`src/rtl/tx_phy_pkg.sv`:
```
// Shared types and helpers for the TX PHY power-up/power-down sequencer.
package tx_phy_pkg;

    localparam int NCH_DEF = 27;
    localparam int NCH_MAX = 64;

    typedef enum logic [2:0] {
        ST_OFF,
        ST_BIAS,
        ST_RAMP,
        ST_SETTLE,
        ST_ON,
        ST_DOWN
    } state_t;

    function automatic int ngrp(input int nch, input int group);
        return (nch + group - 1) / group;
    endfunction

    // Bits g*group .. min(g*group+group-1, nch-1) set; callers slice to their width.
    function automatic logic [NCH_MAX-1:0] group_mask(input int g, input int group, input int nch);
        logic [NCH_MAX-1:0] m;
        m = '0;
        for (int i = 0; i < NCH_MAX; i++) begin
            if (i >= g * group && i < (g + 1) * group && i < nch) m[i] = 1'b1;
        end
        return m;
    endfunction

endpackage

```
`src/rtl/tx_seq_timer.sv`:
```
// Loadable down counter shared by the bias, ramp-step and settle waits.
module tx_seq_timer #(
    parameter int W = 8
) (
    input  logic         data_tx_clk,
    input  logic         resetn,
    input  logic         load,
    input  logic [W-1:0] value,
    output logic         expired
);

    logic [W-1:0] count;

    // NOTE: clocked state uses non-blocking assignments so every register samples pre-edge values.
    always_ff @(posedge data_tx_clk) begin
        if (!resetn)               count <= '0;
        else if (load)             count <= value;
        else if (count != '0)      count <= count - 1'b1;
    end

    assign expired = (count == '0);

endmodule

```
`src/rtl/tx_phy_pwr_seq.sv`:
```
// Bias-first, group-ramped power sequencer for the TX PHY channel power-down pins.
module tx_phy_pwr_seq
    import tx_phy_pkg::*;
#(
    parameter int NCH       = NCH_DEF,
    parameter int GROUP     = 4,
    parameter int BIAS_WAIT = 256,
    parameter int STEP_WAIT = 16
) (
    input  logic           data_tx_clk,
    input  logic           resetn,
    input  logic           en,
    input  logic [NCH-1:0] ch_mask,
    output logic           pd_bias,
    output logic [NCH-1:0] reg_pd_ch,
    output logic           tx_ready,
    output logic           data_gate,
    output logic           busy
);

    localparam int NGRP = ngrp(NCH, GROUP);
    localparam int GW   = (NGRP > 1) ? $clog2(NGRP) : 1;
    localparam int TW   = $clog2((BIAS_WAIT > STEP_WAIT) ? BIAS_WAIT : STEP_WAIT);

    state_t         state_q, state_d;
    logic [GW-1:0]  grp_q, grp_d;
    logic [NCH-1:0] mask_q, mask_d;
    logic [NCH-1:0] pd_ch_d;
    logic           pd_bias_d, ready_d, busy_d;
    logic           tmr_load, tmr_expired;
    logic [TW-1:0]  tmr_value;

    function automatic logic [NCH-1:0] grp_bits(input int g);
        logic [NCH_MAX-1:0] m;
        m = group_mask(g, GROUP, NCH);
        return m[NCH-1:0];
    endfunction

    tx_seq_timer #(.W(TW)) u_timer (
        .data_tx_clk (data_tx_clk),
        .resetn      (resetn),
        .load        (tmr_load),
        .value       (tmr_value),
        .expired     (tmr_expired)
    );

    // NOTE: every signal written here gets a default first, so no path can infer a latch.
    always_comb begin
        state_d   = state_q;
        grp_d     = grp_q;
        mask_d    = mask_q;
        pd_ch_d   = reg_pd_ch;
        pd_bias_d = pd_bias;
        ready_d   = tx_ready;
        tmr_load  = 1'b0;
        tmr_value = '0;

        if (!en && state_q inside {ST_BIAS, ST_RAMP, ST_SETTLE, ST_ON}) begin
            // Channels drop now; bias follows one edge later from DOWN.
            state_d  = ST_DOWN;
            pd_ch_d  = '1;
            ready_d  = 1'b0;
            grp_d    = '0;
            tmr_load = 1'b1;
        end else begin
            unique case (state_q)
                ST_OFF: begin
                    pd_bias_d = 1'b1;
                    pd_ch_d   = '1;
                    ready_d   = 1'b0;
                    if (en) begin
                        state_d   = ST_BIAS;
                        mask_d    = ch_mask;
                        pd_bias_d = 1'b0;
                        tmr_load  = 1'b1;
                        tmr_value = TW'(BIAS_WAIT - 1);
                    end
                end
                ST_BIAS: if (tmr_expired) begin
                    state_d   = ST_RAMP;
                    grp_d     = '0;
                    pd_ch_d   = reg_pd_ch & ~(grp_bits(0) & mask_q);
                    tmr_load  = 1'b1;
                    tmr_value = TW'(STEP_WAIT - 1);
                end
                ST_RAMP: if (tmr_expired) begin
                    tmr_load  = 1'b1;
                    tmr_value = TW'(STEP_WAIT - 1);
                    if (grp_q == GW'(NGRP - 1)) begin
                        state_d = ST_SETTLE;
                    end else begin
                        grp_d   = grp_q + 1'b1;
                        pd_ch_d = reg_pd_ch & ~(grp_bits(int'(grp_q) + 1) & mask_q);
                    end
                end
                ST_SETTLE: if (tmr_expired) begin
                    state_d = ST_ON;
                    ready_d = 1'b1;
                end
                ST_ON: ;
                ST_DOWN: begin
                    state_d   = ST_OFF;
                    pd_bias_d = 1'b1;
                end
                default: state_d = ST_OFF;
            endcase
        end

        busy_d = state_d inside {ST_BIAS, ST_RAMP, ST_SETTLE, ST_DOWN};
    end

    always_ff @(posedge data_tx_clk) begin
        if (!resetn) begin
            state_q   <= ST_OFF;
            grp_q     <= '0;
            mask_q    <= '0;
            pd_bias   <= 1'b1;
            reg_pd_ch <= '1;
            tx_ready  <= 1'b0;
            data_gate <= 1'b1;
            busy      <= 1'b0;
        end else begin
            state_q   <= state_d;
            grp_q     <= grp_d;
            mask_q    <= mask_d;
            pd_bias   <= pd_bias_d;
            reg_pd_ch <= pd_ch_d;
            tx_ready  <= ready_d;
            data_gate <= ~ready_d;
            busy      <= busy_d;
        end
    end

endmodule

```
`config.mk`:
```
export PLATFORM = ihp-sg13g2
export DESIGN_NAME = tx_phy_pwr_seq
export DESIGN_NICKNAME = d
export VERILOG_FILES = /design/src/rtl/tx_phy_pkg.sv /design/src/rtl/tx_seq_timer.sv /design/src/rtl/tx_phy_pwr_seq.sv
export SDC_FILE = /design/constraint.sdc
export NUM_CORES = 1
export LEC_CHECK = 0
export BUFFER_PORTS_ARGS = -buffer_cell sg13g2_buf_2
export CAP_MARGIN = 20
export CORE_MARGIN = 17
export CORE_UTILIZATION = 40
export CTS_CLUSTER_DIAMETER = 40
export DETAILED_ROUTE_END_ITERATION = 10
export PLACE_DENSITY = 0.65
export SLEW_MARGIN = 20
export SYNTH_ARGS = -nofsm -noshare
export SYNTH_HDL_FRONTEND = slang
export SYNTH_HIERARCHICAL = 1
export SYNTH_SLANG_ARGS = --single-unit
```
`constraint.sdc`:
```
create_clock -name data_tx_clk -period 1.9 [get_ports data_tx_clk]
set_clock_uncertainty 0.15 [all_clocks]
set_input_delay 0.095 -clock data_tx_clk [delete_from_list [all_inputs] [get_ports data_tx_clk]]
set_output_delay 0.095 -clock data_tx_clk [all_outputs]
set_load 0.01 [all_outputs]
```
==> results of run 1 <==
-- through the flow --
step	cells	utilization, %	power (W)
final	570	53.44	0.004849
after CTS	570	53.39	0.004874
after floorplan	446	-	0.003498
after detailed placement	516	47.74	0.003756
after global routing	570	53.44	0.005117
after global placement	516	47.74	0.003722
-- cell families (layout without fill, tap and decap cells) --
logic type                after synthesis  count (layout)
DFF                                    72              72
xor gates and xnor gates                8               8
muxes                                  27              27
AOI/OAI and AO/OA                      88              88
other                                   2              72
and+or+nand+nor                       129             129
buffers and inverters                  50             174
-- final cells by class --
| type | count | area share (%) |
|---|---|---|
| multi-input cells | 252 | 31.37 |
| clock buffers | 17 | 4.553 |
| clock inverters | 8 | 0.5059 |
| repair buffers | 126 | 15.01 |
| inverters | 23 | 1.518 |
| flip-flops and latches | 72 | 40.98 |
| tie cells | 72 | 6.071 |
-- state kept, by name (all words and copies together) (netlist names) --
| name | count |
|---|---|
| mask_q | 27 |
| reg_pd_ch | 27 |
| u_timer/count | 8 |
| grp_q | 3 |
| state_q | 3 |
| busy | 1 |
| data_gate | 1 |
| pd_bias | 1 |
| tx_ready | 1 |
-- placed cells by master, fill, tap and decap left out, drive strengths merged --
cell type    instances
and3                 7
nand3b               1
nor4                 2
a21o                28
and2                35
nand3                9
o21ai               40
or2                  4
nand2b               8
nor2b                9
or4                  2
buf                114
tiehi               72
a221oi               4
xor2                 2
a22oi                6
nand4                2
dfrbpq              72
nand2               22
nor3                15
inv                 31
mux2                27
xnor2                6
nor2                13
dlygate4sd3         29
a21oi               10
-- repair_timing --
item / 4_1_cts / 5_1_grt
hold endpoints to repair: 35 / 0
endpoints found under the setup margin: 0 / 7
resized for setup: 0 / 4
hold buffers: 29 / 0
-- how the worst max path moves through the flow --
stage | start | to | slack [ns] | cells after the start
4_1_cts | u_timer/count[3]$_SDFFE_PN0P_ | u_timer/count[1]$_SDFFE_PN0P_ | 0.12 | 11
5_1_grt | u_timer/count[4]$_SDFFE_PN0P_ | u_timer/count[7]$_SDFFE_PN0P_ | 0.005 | 11
3_5_place_dp | u_timer/count[3]$_SDFFE_PN0P_ | u_timer/count[1]$_SDFFE_PN0P_ | 0.13 | 11
6_report | u_timer/count[4]$_SDFFE_PN0P_ | reg_pd_ch[7]$_SDFFE_PP1P_ | 0.17 | 9
2_1_floorplan | u_timer/count[3]$_SDFFE_PN0P_ | u_timer/count[7]$_SDFFE_PN0P_ | 0.15 | 13
3_3_place_gp | u_timer/count[3]$_SDFFE_PN0P_ | reg_pd_ch[6]$_SDFFE_PP1P_ | 0.16 | 9
-- power by group through the flow --
| stage | Combinational, W | Sequential (W) | Clock [W] |
|---|---|---|---|
| after floorplan | 0.00102 | 0.00248 | 0 |
| after global placement | 0.00122 | 0.00250 | 0 |
| after detailed placement | 0.00125 | 0.00251 | 0 |
| after CTS | 0.00129 | 0.00249 | 0.00109 |
| after global routing | 0.00145 | 0.00251 | 0.00116 |
| final | 0.00130 | 0.00248 | 0.00106 |
-- metal layers --
layer / global-route usage (%) / wire length (um)
Metal5: 0 / 2
Metal4: 0 / 198
Metal3: 10.08 / 5336
Metal2: 16.27 / 6709
==> results_dict.tcl, run 1 <==
set metrics [dict create \
    min_path_type "reg -> reg" \
    path_buf_inv 4 \
    rows 33 \
    r2r-end "reg_pd_ch[7]$_SDFFE_PP1P_" \
    sw_frac_of_total_pct 25.20 \
    crit_family "buffers and inverters" \
    critPathRequiredTime_ns 1.97 \
    pwr-share-clk_pct 21.9 \
    taps 0 \
    multi_input_area_um2 2700 \
    dominantRegCellSynth "dfrbpq_1" \
    ir_drop_mv 5.656 \
    pin_count 61 \
    grt_pass1_vias 3123 \
    internal-power_w 0.003627 \
    final-setup-viol-count 0 \
    hold_violations 0 \
    fin_ws_ns 0.1731 \
    p_sw_w 0.001222 \
    max_stage_delay_ns 0.23 \
    cts_buffers 17 \
    finalMaxSlewViolations 0 \
    max_freq_mhz 579.1 \
    synthMuxAreaShare_pct 7.309 \
    dieArea_um2 26710 \
    maxCapViolCount 0 \
    grt_start_max_net_pins 17 \
    gr-total-overflow 0 \
    fill_cells 914 \
    drt-total-wl_um 12250 \
    ant_nets 0 \
    yosysSeqAreaShare_pct 52.63 \
    failed_checks "fanout limit" \
    powerDensity_nw_per_um2 563.4 \
    clkTransAtPathRegs_ns 0.03 \
    layout_min_cycle_time_ns 1.727 \
    place_area_um2 7689 \
    dp_slack_ns 0.1318 \
    ys_top_cells_by_count "dfrbpq_1, o21ai_1, and2_1" \
    synthXorXnorAreaFrac_pct 1.733 \
    rsz0062_at_grt "no" \
    track_usage_pct 6.424 \
    synth.top_cell.area_share_pct 52.63 \
    root_buffer "buf_4" \
    cts_buffer_depth 2 \
    crit_type "reg -> reg" \
    pwr-share-comb_pct 26.9 \
    slew_headroom_pct 87.12 \
    syn_area_per_cell_um2 17.83 \
    grt_pass1_wl_um 19520 \
    r2r_start "u_timer/count[4]$_SDFFE_PN0P_" \
    ff2ff_path_depth 9 \
    min_period_over_period_pct 90.89 \
    yosysMostFrequentCell "dfrbpq_1" \
    post-cts-setup-buffers 0 \
    synth_top_area_cell "dfrbpq_1" \
    leakage_nw 515.1 \
    finalSetupTns_ns 0 \
    cp_max_fo 8 \
    drt-pass1-iter-count 5 \
    min_to "reg_pd_ch[2]$_SDFFE_PP1P_" \
    synth_area_leaders "dfrbpq_1, mux2_1, o21ai_1, a21o_1, and2_1" \
    holdCritStartpoint "reg_pd_ch[2]$_SDFFE_PP1P_" \
    synth_comb_area_leader "simple AND/OR/NAND/NOR gates" \
    areaGrowthSynthToFinish_pct 28.42 \
    cts.sinks 72 \
    hold_depth 1 \
    ys_types 31 \
    power_frac_seq_pct 51.2 \
    yosysWarnings 4 \
    cts_tree "built" \
    ys_seq_elements 72 \
    num_antenna_cells 0 \
    drive_gt1_share_pct 14.91 \
    antenna_found_initial 0 \
    regArea_um2 3527 \
    ctsHtreeMaxLevel 4 \
    cpMostUsedCell "or4_1" \
    cpMaxStageDelayCell "or4_1" \
    die_x_um 163.4 \
    io_buffers 60 \
    gp_congestion 0.4751 \
    setup.worst_path.end_class "flip-flop" \
    syn-cell-area_um2 6702 \
    vias 2961 \
    synth_compound_area_share_pct 13.91 \
    design_area_um2 8608 \
    fin_nets 594 \
    synth_cells 376 \
    cp-start-kind "flip-flop" \
    start_util_pct 41.61 \
    status "finished, violations left" \
    die_y_um 163.4 \
    reg2reg_slack_ns 0.17 \
    wl_per_cell_um 21.49 \
    clk_latency_ns 0.33 \
    via_per_inst 5.195 \
    drv_fanout 1 \
    holdWs_ns 0.1587 \
    core_area_um2 16110 \
    critPathArrivalTime_ns 1.79 \
    tightest_slew_ns 0.3229 \
    drt_iter0_markers 98 \
    drc 0 \
    dp_hpwl_um 9435 \
    crit_chain "or4_1 -> or4_1 -> inv_2 -> inv_1 -> a221oi_1 -> buf_2 -> buf_1 -> o21ai_1 -> a21o_1" \
    yosys.area_share.simple_pct 17.27 \
]
No activity file was read; power rests on OpenSTA's default activity.
==> run 2, diff against run 1 <==
--- a/config.mk
+++ b/config.mk
@@ -5,12 +5,14 @@
 export SDC_FILE = /design/constraint.sdc
 export NUM_CORES = 1
 export LEC_CHECK = 0
+export ABC_AREA = 1
 export BUFFER_PORTS_ARGS = -buffer_cell sg13g2_buf_2
 export CAP_MARGIN = 20
 export CORE_MARGIN = 17
 export CORE_UTILIZATION = 40
 export CTS_CLUSTER_DIAMETER = 40
 export DETAILED_ROUTE_END_ITERATION = 10
+export HOLD_SLACK_MARGIN = 0.03
 export PLACE_DENSITY = 0.65
 export SLEW_MARGIN = 20
 export SYNTH_ARGS = -nofsm -noshare
==> results_dict.tcl, run 2 <==
set metrics [dict create \
    syn-cell-area_um2 6300 \
    drive_gt1_share_pct 15.89 \
    drc 0 \
    drt-pass1-iter-count 4 \
    cp_max_fo 7 \
    synth_area_leaders "dfrbpq_1, nand2_1, o21ai_1, a21oi_1, nand3_1" \
    gp_congestion 0.5290 \
    ys_types 21 \
    die_x_um 159.5 \
    yosysWarnings 4 \
    final_common_cell "nand2_1" \
    ctsHtreeMaxLevel 4 \
    grt_pass1_vias 3308 \
    yosysSeqAreaShare_pct 55.99 \
    start_util_pct 41.73 \
    cpMaxStageDelayCell "dlygate4sd3_1" \
    ir_drop_mv 7.212 \
    cp-start-kind "flip-flop" \
    min_period_over_period_pct 94.11 \
    setup.worst_path.end_class "flip-flop" \
    taps 0 \
    pwr-share-comb_pct 30.3 \
    failed_checks "fanout limit" \
    internal-power_w 0.003839 \
    slew_headroom_pct 88.54 \
    final-setup-viol-count 0 \
    dp_hpwl_um 9545 \
    io_buffers 60 \
    clk_latency_ns 0.33 \
    ant_nets 0 \
    wl_per_cell_um 20.26 \
    synth.top_cell.area_share_pct 55.99 \
    track_usage_pct 7.097 \
    design_area_um2 8499 \
    crit_type "reg -> reg" \
    fill_cells 838 \
    cts_tree "built" \
    areaGrowthSynthToFinish_pct 34.91 \
    syn_area_per_cell_um2 15.18 \
    regArea_um2 3527 \
    pwr-share-clk_pct 19.7 \
    layout_min_cycle_time_ns 1.788 \
    fin_ws_ns 0.1120 \
    multi_input_area_um2 2284 \
    drv_fanout 1 \
    drt_iter0_markers 215 \
    dominantRegCellSynth "dfrbpq_1" \
    core_area_um2 15100 \
    die_y_um 159.5 \
    fin_util_pct 56.30 \
    vias 3257 \
    hold_violations 0 \
    max_stage_delay_ns 0.39 \
    yosysMostFrequentCell "nand2_1" \
    maxCapViolCount 0 \
    final_cell_mix "nand2_1, dfrbpq_1, tiehi" \
    cts.sinks 72 \
    place_area_um2 7401 \
    ys_seq_elements 72 \
    powerDensity_nw_per_um2 635.1 \
    critPathArrivalTime_ns 1.85 \
    fin_nets 647 \
    cts_buffers 17 \
    grt_pass1_wl_um 20780 \
    pin_count 61 \
    crit_path_start "state_q[0]$_SDFF_PN0_" \
    r2r_start "state_q[0]$_SDFF_PN0_" \
    holdCritStartpoint "reg_pd_ch[16]$_SDFFE_PP1P_" \
    finalMaxSlewViolations 0 \
    reg.largest.list "mask_q (27), reg_pd_ch (27), u_timer/count (8)" \
    crit_chain "nor2_2 -> nand2_2 -> nor2_2 -> inv_2 -> buf_1 -> buf_1 -> o21ai_1 -> dlygate4sd3_1 -> a21oi_1" \
    rows 32 \
    synth_cells 415 \
    via_per_inst 5.228 \
    cts_buffer_depth 2 \
    power_w 0.005398 \
    gr-total-overflow 0 \
    max_freq_mhz 559.3 \
    synth_top_area_cell "dfrbpq_1" \
    root_buffer "buf_4" \
    min_path_type "reg -> reg" \
    dp_slack_ns 0.1121 \
    tightest_slew_ns 0.2874 \
    ys_top_cells_by_count "nand2_1, dfrbpq_1, o21ai_1" \
    dieArea_um2 25440 \
    status "finished, violations left" \
    drt-total-wl_um 12620 \
    num_antenna_cells 0 \
    power_frac_seq_pct 50.0 \
    p_sw_w 0.001558 \
    leakage_nw 463.7 \
    clkTransAtPathRegs_ns 0.03 \
    sw_frac_of_total_pct 28.86 \
    antenna_found_initial 0 \
    critPathRequiredTime_ns 1.96 \
    grt_start_max_net_pins 17 \
]
[run 2: cell count changes after synthesis, sizes merged, moves of 13 or more]
cell / before / now
a21oi: 10 / 44
a21o: 28 / 0
inv: 23 / 54
nand3: 9 / 43
mux2: 27 / 0
o21ai: 40 / 53
and2: 35 / 1
nand2: 22 / 99
[run 2: metrics by stage]
| stage | cells | TNS, ns | hold slack, ns |
|---|---|---|---|
| global placement | 557 | 0 | 0.1118 |
| global route | 623 | -0.05246 | 0.1519 |
| finish | 623 | 0 | 0.1351 |
| CTS | 621 | 0 | 0.1383 |
| floorplan | 485 | 0 | 0.03086 |
| detailed placement | 557 | 0 | 0.1188 |
[run 2: cell families (layout without fill, tap and decap cells)]
logic type	count (synthesis)	after routing	synth area share (%)
DFF	72	72	55.99
other	2	72	0.2304
and+or+nand+nor	171	171	22.12
AOI/OAI and AO/OA	98	98	14.14
buffers and inverters	72	210	7.517
[run 2: final timing paths]
kind                                      to  slack (ns)  cells past startpoint
setup / recovery     mask_q[11]$_SDFFE_PN0P_        0.11                      9
hold / removal    reg_pd_ch[16]$_SDFFE_PP1P_        0.14                      2
setup reg to reg     mask_q[11]$_SDFFE_PN0P_        0.11                      9
hold reg to reg   reg_pd_ch[16]$_SDFFE_PP1P_        0.14                      2
[run 2: repair_timing]
item | CTS | global route
hold buffers | 39 | 0
setup buffers | 0 | 2
resized for setup | 0 | 5
hold endpoints to repair | 42 | 0
setup endpoints to repair | 0 | 28
[run 2: routing by layer]
layer   vias up  wire, um  track usage (%)
Metal1     1744         -                -
Metal2     1435      6803            18.43
Metal3       76      5312            10.87
Metal4        2       484                0
Metal5        -        21                0
[run 2: critical path, delay by kind of cell, from the launching register on]
kind,cells,cell delay [ns]
and+or+nand+nor,3,0.36
AOI/OAI and AO/OA,2,0.13
buffers and inverters,4,0.79
DFF,1,0.24
[run 2: cell type report]
| class | instances | share of cell area (%) |
|---|---|---|
| timing repair buffer | 131 | 16.76 |
| tie | 72 | 6.149 |
| inverter | 54 | 3.587 |
| clock inverter | 8 | 0.5124 |
| sequential | 72 | 41.50 |
| clock buffer | 17 | 4.611 |
| multi-input combinational | 269 | 26.88 |
[run 2: power by group through the flow]
stage / sequential [W] / clock, W / combinational (W)
6_report: 0.00270 / 0.00107 / 0.00163
5_1_grt: 0.00273 / 0.00116 / 0.00187
4_1_cts: 0.00270 / 0.00109 / 0.00161
3_5_place_dp: 0.00272 / 0 / 0.00152
3_3_place_gp: 0.00271 / 0 / 0.00147
2_1_floorplan: 0.00272 / 0 / 0.00104
==> run 3, diff against run 2 <==
--- a/config.mk
+++ b/config.mk
@@ -13,7 +13,7 @@
 export CTS_CLUSTER_DIAMETER = 40
 export DETAILED_ROUTE_END_ITERATION = 10
 export HOLD_SLACK_MARGIN = 0.03
-export PLACE_DENSITY = 0.65
+export PLACE_DENSITY = 0.63
 export SLEW_MARGIN = 20
 export SYNTH_ARGS = -nofsm -noshare
 export SYNTH_HDL_FRONTEND = slang
==> constraint.sdc (replaced) <==
create_clock -name data_tx_clk -period 1.8 [get_ports data_tx_clk]
set_clock_uncertainty 0.15 [all_clocks]
set_input_delay 0.09 -clock data_tx_clk [delete_from_list [all_inputs] [get_ports data_tx_clk]]
set_output_delay 0.09 -clock data_tx_clk [all_outputs]
set_load 0.01 [all_outputs]
==> results_dict.tcl, run 3 (synthesis results as in run 2) <==
set metrics [dict create \
    io_buffers 60 \
    root_buffer "buf_4" \
    reg.largest.list "mask_q (27), reg_pd_ch (27), u_timer/count (8)" \
    grt_pass1_vias 3345 \
    leakage_nw 455.2 \
    cts_tree "built" \
    wl_metal4_um 249 \
    max_freq_mhz 590.5 \
    drive_gt1_share_pct 16.43 \
    wl_per_cell_um 19.94 \
    gr-total-overflow 0 \
    design_area_um2 8569 \
    holdWs_ns 0.1348 \
    cts_buffers 17 \
    ir_drop_mv 15.88 \
    grt_start_max_net_pins 17 \
    taps 0 \
    slew_headroom_pct 87.67 \
    track_usage_pct 6.962 \
    highest_layer "Metal4" \
    drt-total-wl_um 12500 \
    vias 3208 \
    dieArea_um2 25440 \
    status "finished, violations left" \
    die_x_um 159.5 \
    ff2ff_path_depth 9 \
    pin_count 61 \
    final-setup-viol-count 0 \
    critPathRequiredTime_ns 1.86 \
    finalMaxSlewViolations 0 \
    final_common_cell "nand2_1" \
    ctsHtreeMaxLevel 4 \
    failed_checks "fanout limit" \
    drc 0 \
    drv_fanout 1 \
    critPathArrivalTime_ns 1.76 \
    num_antenna_cells 0 \
    ant_nets 0 \
    dp_hpwl_um 9355 \
    grt_pass1_wl_um 20480 \
    fin_nets 651 \
    hold_depth 2 \
    setup.worst_path.end_class "flip-flop" \
    place_area_um2 7430 \
    crit_type "reg -> reg" \
    powerDensity_nw_per_um2 671.0 \
    layout_min_cycle_time_ns 1.694 \
    tightest_slew_ns 0.3091 \
    rows 32 \
    wl_metal2_um 6966 \
    clk_latency_ns 0.34 \
    drt_iter0_markers 146 \
    clkTransAtPathRegs_ns 0.03 \
    gp_congestion 0.5022 \
    power_w 0.005750 \
    die_y_um 159.5 \
    core_area_um2 15100 \
    cp_max_fo 7 \
    rsz0062_at_grt "yes" \
    cts_buffer_depth 2 \
    min_period_over_period_pct 94.09 \
    cp-start-kind "flip-flop" \
    min_path_type "reg -> reg" \
    maxCapViolCount 0 \
    drt-pass1-iter-count 4 \
    areaGrowthSynthToFinish_pct 36.03 \
    wl_metal3_um 5287 \
    via_per_inst 5.116 \
    start_util_pct 41.73 \
    hold_violations 0 \
    final_cell_mix "nand2_1, tiehi, dfrbpq_1" \
    antenna_found_initial 0 \
    cts.sinks 72 \
]
run 3: path summary, 6_finish.rpt:
path | from | endpoint | slack, ns
max | state_q[1]$_SDFF_PN0_ | mask_q[20]$_SDFFE_PN0P_ | 0.11
min | reg_pd_ch[15]$_SDFFE_PP1P_ | reg_pd_ch[15]$_SDFFE_PP1P_ | 0.13
max reg2reg | state_q[1]$_SDFF_PN0_ | mask_q[20]$_SDFFE_PN0P_ | 0.11
min reg2reg | reg_pd_ch[15]$_SDFFE_PP1P_ | reg_pd_ch[15]$_SDFFE_PP1P_ | 0.13
run 3: worst max-delay path, stage by stage (launching register included):
cell	delay, ns
dfrbpq_1	0.22
nor2_2	0.10
nand2_2	0.11
nor2_2	0.10
inv_2	0.07
buf_1	0.12
buf_2	0.13
o21ai_1	0.12
dlygate4sd3_1	0.40
a21oi_1	0.03
run 3: cell type report:
| class | instances | area, um2 |
|---|---|---|
| clock inverter | 8 | 43.55 |
| tie | 72 | 522.5 |
| sequential | 72 | 3529 |
| fill | 858 | 6526 |
| inverter | 54 | 306.6 |
| clock buffer | 17 | 391.9 |
| timing repair buffer | 135 | 1491 |
| multi-input combinational | 269 | 2284 |
run 3: power by group:
| group | switching [W] | internal (W) |
|---|---|---|
| logic | 0.00104 | 0.000725 |
| registers | 0.000149 | 0.00270 |
| clock network | 0.000452 | 0.000683 |
run 3: layer usage:
| metal | GRT usage [%] | up-vias |
|---|---|---|
| Metal1 | - | 1755 |
| Metal5 | 0 | - |
| Metal3 | 10.72 | 73 |
| Metal4 | 0 | 0 |
| Metal2 | 18.00 | 1380 |
run 3: timing repair:
| action | in CTS | in global routing |
|---|---|---|
| setup buffers | 0 | 4 |
| hold buffers | 40 | 0 |
| hold endpoints to repair | 44 | 0 |
| resized for setup | 0 | 10 |
| setup endpoints to repair | 0 | 43 |
run 3: metrics by stage:
step                      instances  worst slack [ns]  utilization, %  setup TNS [ns]
final                           627            0.1064           56.77               0
after global routing            627          -0.01318           56.77        -0.02831
after CTS                       623           0.02885           56.43               0
after detailed placement        558           0.08695           49.22               0
after global placement          558            0.1759           49.22               0
after floorplan                 485            0.2691               -               0
